`src/rtl/phy_rx.sv`:
```
// phy_rx: two-lane serial receiver, all logic in the clk_32f domain.
//
// Each lane shifts in one bit per cycle (MSB of each byte first). The lane
// hunts for the COMMA byte to find byte alignment and requires SYNC_COUNT
// consecutive aligned commas before it locks. Once both lanes are locked,
// every non-comma byte is packed into 32-bit words, MSB byte first. The
// finished words from the two lanes are then interleaved back into one
// stream, starting with lane 0.
//
// Handshake: data_out/valid_out form a push-only stream with no ready.
// valid_out is a single-cycle pulse that marks a new data_out value.
// data_out holds its value until the next pulse. Pulses are always separated
// by at least one low cycle.
//
// Ports:
//   clk_32f      in   1   bit clock, rising edge
//   reset        in   1   synchronous, active-high
//   phy_rx_in_0  in   1   serial lane 0
//   phy_rx_in_1  in   1   serial lane 1
//   data_out     out  32  reassembled word
//   valid_out    out  1   one-cycle pulse per new data_out
//   rx_active    out  1   both lanes locked (registered)
//   err_count    out  8   only when PHY_RX_ERR_CNT_EN is defined: saturating
//                         count of partial words discarded by a mid-word COMMA
//
// Optional feature macro: PHY_RX_ERR_CNT_EN.
module phy_rx #(
  parameter int unsigned SYNC_COUNT = 4,
  parameter logic [7:0]  COMMA      = 8'hBC
) (
  input  logic        clk_32f,
  input  logic        reset,
  input  logic        phy_rx_in_0,
  input  logic        phy_rx_in_1,
  output logic [31:0] data_out,
  output logic        valid_out,
  output logic        rx_active
`ifdef PHY_RX_ERR_CNT_EN
  ,
  output logic [7:0]  err_count
`endif
);

  typedef enum logic [1:0] {
    ST_SEARCH = 2'd0,
    ST_SYNC   = 2'd1,
    ST_LOCKED = 2'd2
  } state_t;

  localparam int SCW = (SYNC_COUNT < 2) ? 1 : $clog2(SYNC_COUNT + 1);

  logic [1:0]     w_in;
  state_t         r_state     [2];
  state_t         w_state_nxt [2];
  logic [SCW-1:0] r_sync_cnt  [2];
  logic [SCW-1:0] w_sync_nxt  [2];
  logic [2:0]     r_bit_cnt   [2];
  logic [2:0]     w_bit_nxt   [2];
  logic [7:0]     r_shift     [2];
  logic [7:0]     w_shift_nxt [2];
  logic           w_boundary  [2];
  logic [7:0]     r_byte      [2];
  logic           r_byte_vld  [2];
  logic [23:0]    r_word      [2];
  logic [1:0]     r_byte_idx  [2];
  logic [31:0]    r_hold      [2];
  logic           r_held      [2];
  logic           w_word_done [2];
  logic           w_discard   [2];
  logic           w_emit;
  logic           r_ptr;
  logic           r_rx_active;
  logic [31:0]    r_data_out;
  logic           r_valid_out;

  assign w_in = {phy_rx_in_1, phy_rx_in_0};

  // Per-lane alignment FSM. Comma detection uses the shift value that
  // includes the bit being sampled on this edge. A match therefore lands on
  // the edge that samples the last bit of the comma.
  always_comb begin
    for (int l = 0; l < 2; l++) begin
      w_shift_nxt[l] = {r_shift[l][6:0], w_in[l]};
      w_boundary[l]  = (r_bit_cnt[l] == 3'd7);
      w_state_nxt[l] = r_state[l];
      w_sync_nxt[l]  = r_sync_cnt[l];
      w_bit_nxt[l]   = r_bit_cnt[l] + 3'd1;
      case (r_state[l])
        ST_SEARCH: begin
          if (w_shift_nxt[l] == COMMA) begin
            w_bit_nxt[l]   = 3'd0;
            w_sync_nxt[l]  = SCW'(1);
            w_state_nxt[l] = (SYNC_COUNT <= 1) ? ST_LOCKED : ST_SYNC;
          end
        end
        ST_SYNC: begin
          if (w_boundary[l]) begin
            if (w_shift_nxt[l] != COMMA) begin
              w_state_nxt[l] = ST_SEARCH;
            end else if (r_sync_cnt[l] == SCW'(SYNC_COUNT - 1)) begin
              w_state_nxt[l] = ST_LOCKED;
            end else begin
              w_sync_nxt[l] = r_sync_cnt[l] + SCW'(1);
            end
          end
        end
        default: ;
      endcase
      // The byte register holds a byte captured on the previous edge. It is
      // consumed only while the link is active.
      w_word_done[l] = r_byte_vld[l] && r_rx_active &&
                       (r_byte[l] != COMMA) && (r_byte_idx[l] == 2'd3);
      w_discard[l]   = r_byte_vld[l] && r_rx_active &&
                       (r_byte[l] == COMMA) && (r_byte_idx[l] != 2'd0);
    end
  end

  // Un-striping takes the pointed lane only. The !r_valid_out term keeps
  // pulses apart, so a lane that is already waiting goes out one cycle later.
  assign w_emit = r_held[r_ptr] && !r_valid_out;

  always_ff @(posedge clk_32f) begin
    if (reset) begin
      for (int l = 0; l < 2; l++) begin
        r_state[l]    <= ST_SEARCH;
        r_sync_cnt[l] <= '0;
        r_bit_cnt[l]  <= 3'd0;
        r_shift[l]    <= 8'd0;
        r_byte[l]     <= 8'd0;
        r_byte_vld[l] <= 1'b0;
        r_word[l]     <= 24'd0;
        r_byte_idx[l] <= 2'd0;
        r_hold[l]     <= 32'd0;
        r_held[l]     <= 1'b0;
      end
    end else begin
      for (int l = 0; l < 2; l++) begin
        r_state[l]    <= w_state_nxt[l];
        r_sync_cnt[l] <= w_sync_nxt[l];
        r_bit_cnt[l]  <= w_bit_nxt[l];
        r_shift[l]    <= w_shift_nxt[l];
        r_byte_vld[l] <= (r_state[l] == ST_LOCKED) && w_boundary[l];
        if ((r_state[l] == ST_LOCKED) && w_boundary[l]) begin
          r_byte[l] <= w_shift_nxt[l];
        end
        if (r_byte_vld[l] && r_rx_active) begin
          if (r_byte[l] == COMMA) begin
            r_byte_idx[l] <= 2'd0;
          end else begin
            r_word[l]     <= {r_word[l][15:0], r_byte[l]};
            r_byte_idx[l] <= r_byte_idx[l] + 2'd1;
          end
        end
        // A fresh word takes priority over the clear from un-striping.
        if (w_word_done[l]) begin
          r_hold[l] <= {r_word[l], r_byte[l]};
          r_held[l] <= 1'b1;
        end else if (w_emit && (r_ptr == 1'(l))) begin
          r_held[l] <= 1'b0;
        end
      end
    end
  end

  always_ff @(posedge clk_32f) begin
    if (reset) begin
      r_data_out  <= 32'd0;
      r_valid_out <= 1'b0;
      r_ptr       <= 1'b0;
      r_rx_active <= 1'b0;
    end else begin
      r_rx_active <= (r_state[0] == ST_LOCKED) && (r_state[1] == ST_LOCKED);
      r_valid_out <= w_emit;
      if (w_emit) begin
        r_data_out <= r_hold[r_ptr];
        r_ptr      <= ~r_ptr;
      end
    end
  end

  assign data_out  = r_data_out;
  assign valid_out = r_valid_out;
  assign rx_active = r_rx_active;

`ifdef PHY_RX_ERR_CNT_EN
  logic [7:0] r_err_cnt;
  logic [8:0] w_err_sum;

  assign w_err_sum = {1'b0, r_err_cnt} + {8'd0, w_discard[0]} + {8'd0, w_discard[1]};

  always_ff @(posedge clk_32f) begin
    if (reset) begin
      r_err_cnt <= 8'd0;
    end else begin
      r_err_cnt <= (w_err_sum > 9'd255) ? 8'd255 : w_err_sum[7:0];
    end
  end

  assign err_count = r_err_cnt;
`endif

endmodule

```
`config.mk`:
```
export PLATFORM = ihp-sg13g2
export DESIGN_NAME = phy_rx
export DESIGN_NICKNAME = d
export VERILOG_FILES = /design/src/rtl/phy_rx.sv
export SDC_FILE = /design/constraint.sdc
export NUM_CORES = 1
export LEC_CHECK = 0
export ABC_AREA = 1
export BUFFER_PORTS_ARGS = -buffer_cell sg13g2_buf_2
export CAP_MARGIN = 10
export CELL_PAD_IN_SITES_DETAIL_PLACEMENT = 0
export CELL_PAD_IN_SITES_GLOBAL_PLACEMENT = 2
export CORE_MARGIN = 20
export CORE_UTILIZATION = 42
export DETAILED_ROUTE_END_ITERATION = 6
export MAX_ROUTING_LAYER = Metal4
export PLACE_DENSITY = 0.93
export SLEW_MARGIN = 20
export SYNTH_ARGS = -nofsm -noshare
export SYNTH_HDL_FRONTEND = slang
export SYNTH_SLANG_ARGS = --single-unit
```
`constraint.sdc`:
```
create_clock -name clk_32f -period 1.2 [get_ports clk_32f]
set_input_delay 0.24 -clock clk_32f [delete_from_list [all_inputs] [get_ports clk_32f]]
set_output_delay 0.24 -clock clk_32f [all_outputs]
set_load 0.03 [all_outputs]
```
Word level (Yosys, flattened, before mapping)
Memories as Yosys holds them, arrays and structs flattened. A register that Yosys moved wholly into a read port is not among the register bits.
Index checks and enable logic that the tools add are counted.
{"block": "word_totals", "rom_bits": 0, "mem_bits_rw": 168, "memories": 10, "word_cells": 166, "out_inout_bits": 34, "input_bits": 4, "reg_bits": 3, "latchBits": 0}
{"memory": "r_hold", "depth": 2, "width": 32, "rd": 1, "rd_ports_with_merged_regs": 1, "write_ports": 2, "line_no": "66", "source": "logic [31:0] r_hold [2];"}
{"memory": "r_word", "depth": 2, "width": 24, "rd": 2, "rd_ports_with_merged_regs": 0, "write_ports": 2, "line_no": "64", "source": "logic [23:0] r_word [2];"}
{"memory": "r_byte", "depth": 2, "width": 8, "rd": 2, "rd_ports_with_merged_regs": 0, "write_ports": 2, "line_no": "62", "source": "logic [7:0] r_byte [2];"}
{"memory": "r_shift", "depth": 2, "width": 8, "rd": 2, "rd_ports_with_merged_regs": 0, "write_ports": 2, "line_no": "59", "source": "logic [7:0] r_shift [2];"}
{"memory": "r_bit_cnt", "depth": 2, "width": 3, "rd": 2, "rd_ports_with_merged_regs": 0, "write_ports": 2, "line_no": "57", "source": "logic [2:0] r_bit_cnt [2];"}
{"memory": "r_sync_cnt", "depth": 2, "width": 3, "rd": 2, "rd_ports_with_merged_regs": 0, "write_ports": 2, "line_no": "55", "source": "logic [SCW-1:0] r_sync_cnt [2];"}
{"memory": "+4 memories"}
{"block": "op_classes", "n_bitwise": 25, "n_eq_ne": 18, "n_shift": 0, "n_addsub": 6, "mul": 0, "n_lt_le_gt_ge": 0, "muxes": 89, "div": 0, "reduce_logical": 15}
{"operator": "$mux W32", "n": 2}
{"operator": "$mux W24", "n": 2}
{"operator": "$mux W3", "n": 16}
{"operator": "$mux W1", "n": 47}
{"operator": "$eq A8 B8 Y1 const B", "n": 4}
{"operator": "$mux W8", "n": 4}
{"operator": "$ne A8 B8 Y1 const B", "n": 4}
{"operator": "$mux W2", "n": 14}
{"operator": "$or A1 B1 Y1", "n": 24}
{"operator": "$add A3 B1 Y3 const B", "n": 4}
{"operator": "$logic_and A1 B1 Y1", "n": 12}
{"operator": "$pmux W3 S2", "n": 2}
{"operator": "$eq A2 B2 Y1 const B", "n": 4}
{"operator": "$pmux W2 S2", "n": 2}
{"operator": "$eq A3 B2 Y1 const B", "n": 2}
{"operator": "$eq A3 B3 Y1 const B", "n": 2}
{"operator": "$add A2 B1 Y2 const B", "n": 2}
{"operator": "$eq A2 B1 Y1 const B", "n": 2}
{"operator": "$logic_not A2 Y1", "n": 2}
{"operator": "$logic_not A1 Y1", "n": 1}
{"operator": "$not A1 Y1", "n": 1}

Depth between registers and ports, before layout
Gate-level depths: netlist of run 1.
{"block": "depth", "word_depth": 8, "ltp_mapped": 10, "ltp_nobuf": 9}

Worst setup path before layout of run 1
No wires, ideal clock.
{"block": "synth_path", "path_kind": "flip-flop to flip-flop", "from": "reg r_rx_active, in the netlist rx_active", "to": "mem r_hold[0][10]", "setup_time_ns": 0.116, "slack_ns": 0.148, "path_buffers": 2, "synth_period_minus_slack_ns": 1.052, "arrival_time_ns": 0.936, "t_required_ns": 1.084, "stages_incl_launch_ff": 9, "path_cell_list": "dfrbpq_1 > nand2_1 > inv_1 > nand3_1 > buf_4 > nor2_2 > buf_8 > nand2_2 > nand2_1"}
{"item": "from (decl)", "line_no": "72", "source": "logic r_rx_active;"}
{"item": "from (signal assigned)", "line_no": "172", "source": "r_rx_active <= (r_state[0] == ST_LOCKED) && (r_state[1] == ST_LOCKED);"}
{"item": "to (decl)", "line_no": "66"}

==> results.sh, run 1 <==
export IMPL_crit_required_ns=1.37
export IMPL_syn_avg_cell_area_um2=17.06
export IMPL_total_power_mw=15.08
export IMPL_hold_class="input pin to register"
export IMPL_worstSetupPathDepth=7
export IMPL_finalNetCount=1289
export IMPL_max_freq_ghz=0.9046
export IMPL_cellLeakagePower_nw=1213
export IMPL_cts_buffers=31
export IMPL_arrival_ns=1.28
export IMPL_die_y_um=237.9
export IMPL_wl_per_cell_um=21.68
export IMPL_yosys_top_cells_count="nand2_1 (229), dfrbpq_1 (202), a21oi_1 (77), o21ai_1 (69), nand2_2 (67)"
export IMPL_crit_fanout=8
export IMPL_root_buffer="buf_8"
export IMPL_setup_tns_ns=0
export IMPL_clk_pin_slew_ns=0.03
export IMPL_synth_top_area_share_pct=60.17
export IMPL_layout_cells_non_filler=1286
export IMPL_yosysMostFrequentCell="nand2_1"
export IMPL_postSynthCellCount=964
export IMPL_r2r_start="r_byte[0][12]"
export IMPL_reg2reg_depth=7
export IMPL_slew_viol_final=0
export IMPL_dp_cells=1252
export IMPL_num_rows=51
export IMPL_synth_cell_types=27
export IMPL_grt_use_total_pct=9.090
export IMPL_cts_sinks=202
export IMPL_nWellTaps=0
export IMPL_dpl_hpwl_um=21880
export IMPL_fin_util_pct=52.39
export IMPL_syn_cell_area_um2=16450
export IMPL_routed_via_density=5.026
export IMPL_ys_ff_latch=202
export IMPL_wl_metal4_um=178
export IMPL_insertion_delay_ns=0.30
export IMPL_core_area_um2=38030
export IMPL_worst_path_buf_inv=2
export IMPL_synth_ff_type="dfrbpq_1"
export IMPL_yosys_top_cells_area="dfrbpq_1 (60%), nand2_1 (10%), nand2_2 (4.4%), a21oi_1 (4.2%), o21ai_1 (3.8%)"
export IMPL_pwr_share_seq_pct=60.7
export IMPL_drv_fanout=0
export IMPL_crit_path_end="r_word[0][38]"
export IMPL_die_area_um2=56590
export IMPL_htreeDepth=2
export IMPL_synth_warnings=1
export IMPL_p_clk_share_pct=38.0
export IMPL_gp_congestion=0.6236
export IMPL_setup_violations=0
export IMPL_worstReg2RegEnd="r_word[0][38]"
export IMPL_worstPathCellList="nand2_1, nor3_2, nand2_2, nand3_1, buf_2, buf_1, o21ai_1"
export IMPL_path_class="register to register"
export IMPL_io_buffers=37
export IMPL_drv_cap=0
export IMPL_grtUsagemetal3_pct=10.66
export IMPL_yosys_area_top_type="dfrbpq_1"
export IMPL_ys_seq_area_share_pct=60.17
export IMPL_min_path_cells=3
export IMPL_crit_family="buffers and inverters"
export IMPL_firstDrtPassIters=4
export IMPL_drt_initial_drc_count=206
export IMPL_tritoncts="built"
export IMPL_finClkSkew_ns=0.006321
export IMPL_cp_slowest_stage_delay_ns=0.22
export IMPL_power_density_nw_per_um2=757.0
export IMPL_p_int_mw=12.98
export IMPL_relSlewSlack_pct=91.83
export IMPL_die_x_um=237.9
export IMPL_wl_metal3_um=12320
export IMPL_placed_area_um2=18480
export IMPL_r2r_slack_ns=0.09
export IMPL_drc_errors=0
export IMPL_ir_drop_mv=11.59
export IMPL_drive_gt1_share_pct=14.39
export IMPL_grt_pass1_vias=7053
export IMPL_vias=6464
export IMPL_postRouteAntennaNets=0
export IMPL_crit_path_start="r_byte[0][12]"
export IMPL_start_util_pct=43.24
export IMPL_start_kind="register"
export IMPL_hold_violations=0
export IMPL_use_metal4_pct=0
export IMPL_pwr_share_comb_pct=1.3
export IMPL_grt_overflow=0
export IMPL_switching_share_pct=13.96
export IMPL_grt_max_degree=9
export IMPL_cpMaxStageDelayCell="dfrbpq_1"
export IMPL_switchingPower_mw=2.106
export IMPL_drt_total_wl_um=27880
export IMPL_period_needed_ns=1.105
export IMPL_area_growth_pct=21.16
export IMPL_rsz0062_at_grt="false"
export IMPL_cts_setup_buffers=0
export IMPL_worst_pin_slew_ns=0.2048
export IMPL_stdcell_area_um2=19930
export IMPL_cts_path_max_buffers=3
export IMPL_finalCritPeriodShare_pct=92.12
export IMPL_grt_pass1_wl_um=44530
export IMPL_pin_count=38
export IMPL_antenna_cells=0
export IMPL_antenna_found_initial=0
export IMPL_wl_metal2_um=15380
export IMPL_status="completed"
export IMPL_use_metal2_pct=16.17
export IMPL_cp_end_kind="register"
export IMPL_grt_busiest_layer="Metal2"
[per-stage QoR]
step	setup WS [ns]	hold slack [ns]
floorplan	0.1482	0.2513
global placement	0.02141	0.2687
detailed placement	0.01036	0.2704
CTS	0.01070	0.1032
global route	0.004637	0.1014
finish	0.09459	0.1204
[state kept, by name, summed over array words and instances, names as in the netlist, 6 cells and up, named ones only]
name / cells
r_shift: 14
r_hold: 64
r_bit_cnt: 6
r_byte: 16
data_out: 32
r_sync_cnt: 6
r_word: 48
[cell type report]
class / count / area [um^2]
sequential: 202 / 9901
multi-input combinational: 638 / 5501
fill: 2196 / 18110
timing repair buffer: 136 / 1190
clock buffer: 34 / 1433
tie: 202 / 1466
inverter: 74 / 433.6
[cells in the final DEF (no fill, tap or decap), drive strengths merged]
| cell type | instances |
|---|---|
| nor3 | 10 |
| a22oi | 1 |
| nor2 | 30 |
| dfrbpq | 202 |
| o21ai | 69 |
| a21oi | 77 |
| nand2b | 34 |
| xnor2 | 1 |
| nand4 | 3 |
| a21o | 1 |
| buf | 170 |
| nand3 | 60 |
| tiehi | 202 |
| nor4 | 4 |
| nand2 | 296 |
| nor2b | 52 |
| inv | 74 |
[timing repair]
item                       in CTS  in global routing
setup endpoints to repair       0                 73
hold buffers                    0                  0
hold endpoints to repair        0                  0
resized for setup               0                  9
[worst reg2reg max path, delay by kind of cell, from the launching register on]
| kind | cells | stage delay (ns) |
|---|---|---|
| AOI/OAI and AO/OA | 1 | 0.10 |
| buffers and inverters | 2 | 0.34 |
| DFF | 1 | 0.22 |
| and+or+nand+nor | 4 | 0.32 |
[power by group through the flow]
stage               Clock (mW)  Combinational (mW)  Sequential (mW)
global route              6.05               0.229             9.15
finish                    5.73               0.199             9.15
global placement             0               0.186             9.23
CTS                       5.81               0.189             9.15
detailed placement           0               0.187             9.23
floorplan                    0               0.163             9.23
[cells by family (layout without fill, tap and decap cells)]
| logic type | Yosys count | after routing | synth area share [%] |
|---|---|---|---|
| buf+inv | 123 | 244 | 6.333 |
| compound gates | 148 | 148 | 8.197 |
| other cells | 1 | 202 | 0.04413 |
| xor+xnor | 1 | 1 | 0.08826 |
| flops | 202 | 202 | 60.17 |
| simple gates | 489 | 489 | 25.17 |
[worst min path at each step]
stage | from | to
after global routing | phy_rx_in_0 | r_shift[0][0]
after floorplan | r_bit_cnt[0][3] | r_bit_cnt[0][3]
after detailed placement | r_sync_cnt[0][2] | r_sync_cnt[0][2]
after CTS | phy_rx_in_0 | r_shift[0][0]
after global placement | r_bit_cnt[0][3] | r_bit_cnt[0][3]
final | phy_rx_in_0 | r_shift[0][0]
[per-layer routing]
| layer | share of wire [%] | up-vias |
|---|---|---|
| Metal5 | 0 | - |
| Metal4 | 0.64 | 0 |
| Metal3 | 44 | 43 |
| Metal2 | 55 | 2736 |
| Metal1 | - | 3685 |
Power figures use the tool's default switching activity.
==> run 2: changes to the inputs <==
--- a/config.mk
+++ b/config.mk
@@ -15,6 +15,7 @@
 export DETAILED_ROUTE_END_ITERATION = 6
 export MAX_ROUTING_LAYER = Metal4
 export PLACE_DENSITY = 0.93
+export RECOVER_POWER = 100
 export SLEW_MARGIN = 20
 export SYNTH_ARGS = -nofsm -noshare
 export SYNTH_HDL_FRONTEND = slang
==> results.sh, run 2 (synthesis gave the netlist of run 1 again) <==
export IMPL_timing_hold_ws_ns=0.1188
export IMPL_max_freq_ghz=0.8909
export IMPL_die_y_um=237.9
export IMPL_tritoncts="built"
export IMPL_cts_buffers=31
export IMPL_r2r_slack_ns=0.08
export IMPL_vias=6479
export IMPL_hold_violations=0
export IMPL_cts_sinks=202
export IMPL_cp_end_kind="register"
export IMPL_num_rows=51
export IMPL_root_buffer="buf_8"
export IMPL_worst_pin_slew_ns=0.2101
export IMPL_status="completed"
export IMPL_die_area_um2=56590
export IMPL_drt_total_wl_um=27820
export IMPL_routed_via_density=5.038
export IMPL_io_buffers=37
export IMPL_crit_required_ns=1.37
export IMPL_start_kind="register"
export IMPL_grt_pass1_vias=7053
export IMPL_drc_errors=0
export IMPL_final_cell_mix="nand2_1 (247), tiehi (202), dfrbpq_1 (199)"
export IMPL_dpl_hpwl_um=21880
export IMPL_area_growth_pct=20.17
export IMPL_die_x_um=237.9
export IMPL_regMostFlops="r_hold"
export IMPL_stdcell_area_um2=19760
export IMPL_drv_fanout=0
export IMPL_finalCritPeriodShare_pct=93.54
export IMPL_antenna_cells=0
export IMPL_setup_violations=0
export IMPL_largest_reg_flops=64
export IMPL_gp_congestion=0.6236
export IMPL_min_path_cells=3
export IMPL_wl_per_cell_um=21.63
export IMPL_slew_viol_final=0
export IMPL_setup_tns_ns=0
export IMPL_placed_area_um2=18480
export IMPL_finalNetCount=1289
export IMPL_ir_drop_mv=15.72
export IMPL_cellLeakagePower_nw=1214
export IMPL_crit_fanout=8
export IMPL_cts_setup_buffers=0
export IMPL_nWellTaps=0
export IMPL_antenna_found_initial=0
export IMPL_reg2reg_depth=7
export IMPL_drt_initial_drc_count=231
export IMPL_core_area_um2=38030
export IMPL_grt_pass1_wl_um=44530
export IMPL_relSlewSlack_pct=91.62
export IMPL_rsz0062_at_grt="false"
export IMPL_final_common_cell="nand2_1"
export IMPL_cts_path_max_buffers=3
export IMPL_drive_gt1_share_pct=9.953
export IMPL_grt_use_total_pct=9.090
export IMPL_firstDrtPassIters=5
export IMPL_postRouteAntennaNets=0
export IMPL_fill_cells=2230
export IMPL_clk_pin_slew_ns=0.03
export IMPL_arrival_ns=1.29
export IMPL_start_util_pct=43.24
export IMPL_drv_cap=0
export IMPL_path_class="register to register"
export IMPL_period_needed_ns=1.122
export IMPL_pin_count=38
export IMPL_htreeDepth=2
export IMPL_power_density_nw_per_um2=763.1
export IMPL_grt_max_degree=9
export IMPL_grt_overflow=0
export IMPL_hold_class="input pin to register"
export IMPL_finClkSkew_ns=0.006208
export IMPL_insertion_delay_ns=0.30
-- run 2: layout make-up --
class                           instances  area, um^2  share of cell area, %
Clock buffer                           34        1433                  7.253
Sequential cell                       202        9901                  50.10
Multi-Input combinational cell        638        5432                  27.49
Tie cell                              202        1466                  7.418
Timing Repair Buffer                  136        1100                  5.564
Inverter                               74       430.0                  2.176
-- run 2: report_power, final --
group	total (mW)	switching [mW]	internal [mW]
sequential	9.15	0.00820	9.15
clock	5.73	1.93	3.79
combinational	0.198	0.161	0.0363
total	15.1	2.10	13.0
-- run 2: repair_timing --
action | CTS | global route
resized for setup | 0 | 9
hold buffers | 0 | 0
setup endpoints to repair | 0 | 73
-- run 2: layer usage --
metal	vias up	global-route usage (%)	part of all wire (%)	routed length (um)
Metal5	-	-	0	0
Metal4	0	0	0.77	214
Metal2	2756	16.17	55	15290
Metal3	41	10.66	44	12320
Metal1	3682	-	-	-
-- run 2: stage by stage --
step	power (mW)	worst slack [ns]	std cells	util, %
after floorplan	9.391	0.1482	1165	-
after global placement	9.416	0.02141	1252	48.58
after detailed placement	9.418	0.01036	1252	48.58
after CTS	15.15	0.01070	1286	52.35
after global routing	15.43	0.004209	1286	51.96
final	15.08	0.07752	1286	51.96
-- run 2: worst paths after layout --
kind,from,endpoint
worst max-delay path,r_byte[0][12],r_word[0][38]
worst min-delay path,phy_rx_in_0,r_shift[0][0]
worst max register to register,r_byte[0][12],r_word[0][38]
worst min register to register,r_sync_cnt[0][2],r_sync_cnt[0][2]
-- run 2: worst max-delay path, stage by stage (launching register included) --
cell and delay, ns:
dfrbpq_1 0.22, nand2_1 0.08, nor3_2 0.08, nand2_2 0.09, nand3_1 0.08, buf_2 0.13
buf_1 0.22, o21ai_1 0.10
==> run 3: changes to the inputs <==
--- a/config.mk
+++ b/config.mk
@@ -14,7 +14,7 @@
 export CORE_UTILIZATION = 42
 export DETAILED_ROUTE_END_ITERATION = 6
 export MAX_ROUTING_LAYER = Metal4
-export PLACE_DENSITY = 0.93
+export PLACE_DENSITY = 0.9
 export RECOVER_POWER = 100
 export SLEW_MARGIN = 20
 export SYNTH_ARGS = -nofsm -noshare
==> results.sh, run 3 (synthesis gave the netlist of run 1 again) <==
export IMPL_die_area_um2=56590
export IMPL_drc_errors=0
export IMPL_grt_use_total_pct=9.206
export IMPL_routed_via_density=5.079
export IMPL_slew_viol_final=0
export IMPL_final_common_cell="nand2_1"
export IMPL_start_util_pct=43.24
export IMPL_timing_hold_ws_ns=0.1254
export IMPL_crit_required_ns=1.37
export IMPL_root_buffer="buf_8"
export IMPL_drt_initial_drc_count=236
export IMPL_regMostFlops="r_hold"
export IMPL_max_freq_ghz=0.9005
export IMPL_drv_fanout=0
export IMPL_multiInputGateArea_um2=5378
export IMPL_antenna_found_initial=0
export IMPL_final_cell_mix="nand2_1 (264), dfrbpq_1 (202), tiehi (202)"
export IMPL_gp_congestion=0.6174
export IMPL_hold_class="input pin to register"
export IMPL_nWellTaps=0
export IMPL_relSlewSlack_pct=90.67
export IMPL_setup_violations=0
export IMPL_period_needed_ns=1.110
export IMPL_dpl_hpwl_um=22320
export IMPL_core_area_um2=38030
export IMPL_fin_util_pct=52.27
export IMPL_start_kind="register"
export IMPL_crit_fanout=8
export IMPL_wl_per_cell_um=22.02
export IMPL_die_x_um=237.9
export IMPL_grt_pass1_wl_um=44620
export IMPL_worst_pin_slew_ns=0.2340
export IMPL_fill_cells=2209
export IMPL_holdBufCountCts=0
export IMPL_cts_buffers=31
export IMPL_tritoncts="built"
export IMPL_finClkSkew_ns=0.009087
export IMPL_setup_tns_ns=0
export IMPL_grt_overflow=0
export IMPL_finalCritPeriodShare_pct=92.54
export IMPL_io_buffers=37
export IMPL_cellLeakagePower_nw=1220
export IMPL_finalNetCount=1288
export IMPL_ir_drop_mv=15.57
export IMPL_crit_family="simple AND/OR/NAND/NOR gates"
export IMPL_worst_path_buf_inv=2
export IMPL_cp_end_kind="register"
export IMPL_num_rows=51
export IMPL_cpMaxStageDelayCell="dfrbpq_1"
export IMPL_power_density_nw_per_um2=760.0
export IMPL_area_growth_pct=20.87
export IMPL_status="completed"
export IMPL_die_y_um=237.9
export IMPL_arrival_ns=1.28
export IMPL_postRouteAntennaNets=0
export IMPL_clk_pin_slew_ns=0.03
export IMPL_cts_path_max_buffers=3
export IMPL_cts_sinks=202
export IMPL_r2r_slack_ns=0.09
export IMPL_pin_count=38
export IMPL_hold_violations=0
export IMPL_path_class="register to register"
export IMPL_firstDrtPassIters=4
export IMPL_worstPathCellList="nand2_1, nor3_2, nand2_2, nand3_1, buf_2, buf_1, o21ai_1"
export IMPL_grt_max_degree=9
export IMPL_drt_total_wl_um=28300
export IMPL_drv_cap=0
export IMPL_regArea_um2=9896
export IMPL_vias=6527
export IMPL_insertion_delay_ns=0.30
export IMPL_drive_gt1_share_pct=8.949
export IMPL_rsz0062_at_grt="false"
export IMPL_cp_slowest_stage_delay_ns=0.22
export IMPL_htreeDepth=2
export IMPL_grt_pass1_vias=7139
export IMPL_antenna_cells=0
export IMPL_largest_reg_flops=64
export IMPL_dp_cells=1247
export IMPL_layout_cells_non_filler=1285
run 3: changes by cell type in the layout (fill, tap and decap cells not counted), sizes merged:
| cell | delta |
|---|---|
| buf | -1 |
run 3: per-stage QoR:
step	instance area (um^2)	power (mW)	setup slack, ns
finish	19880	15.11	0.08956
global route	19880	15.44	0.007390
CTS	20090	15.18	0.01923
detailed placement	18660	9.436	-0.03440
global placement	18640	9.434	0.07730
floorplan	17900	9.391	0.1482
run 3: final cells by class:
class	count	area share, %
Timing Repair Buffer	135	6.480
Sequential cell	202	49.78
Inverter	74	2.099
Multi-Input combinational cell	638	27.05
Clock buffer	34	7.211
Tie cell	202	7.375
run 3: path summary, 6_finish.rpt:
check	from	end	cells past startpoint
setup / recovery	r_byte[0][3]	r_word[0][22]	7
hold / removal	phy_rx_in_0	r_shift[0][0]	3
setup reg to reg	r_byte[0][3]	r_word[0][22]	7
hold reg to reg	r_bit_cnt[0][0]	r_bit_cnt[0][0]	1
run 3: tightest hold or removal path, stage by stage:
cell and delay [ns]:
buf_2 0.07, inv_1 0.05, nor2_1 0.03
run 3: per-layer routing:
layer	routed length, um	share of wire (%)	GRT usage (%)
Metal5	0	0	-
Metal4	275	0.97	0
Metal3	12780	45	11.01
Metal2	15240	54	16.11
run 3: timing repair:
action / CTS / global route
endpoints found under the hold margin: 0 / 0
setup buffers: 0 / 4
endpoints found under the setup margin: 8 / 11
gates resized for setup: 1 / 4
run 3: power breakdown:
part | internal, mW | switching [mW]
logic | 0.0504 | 0.163
registers | 9.14 | 0.00804
clock network | 3.79 | 1.95
total | 13.0 | 2.12
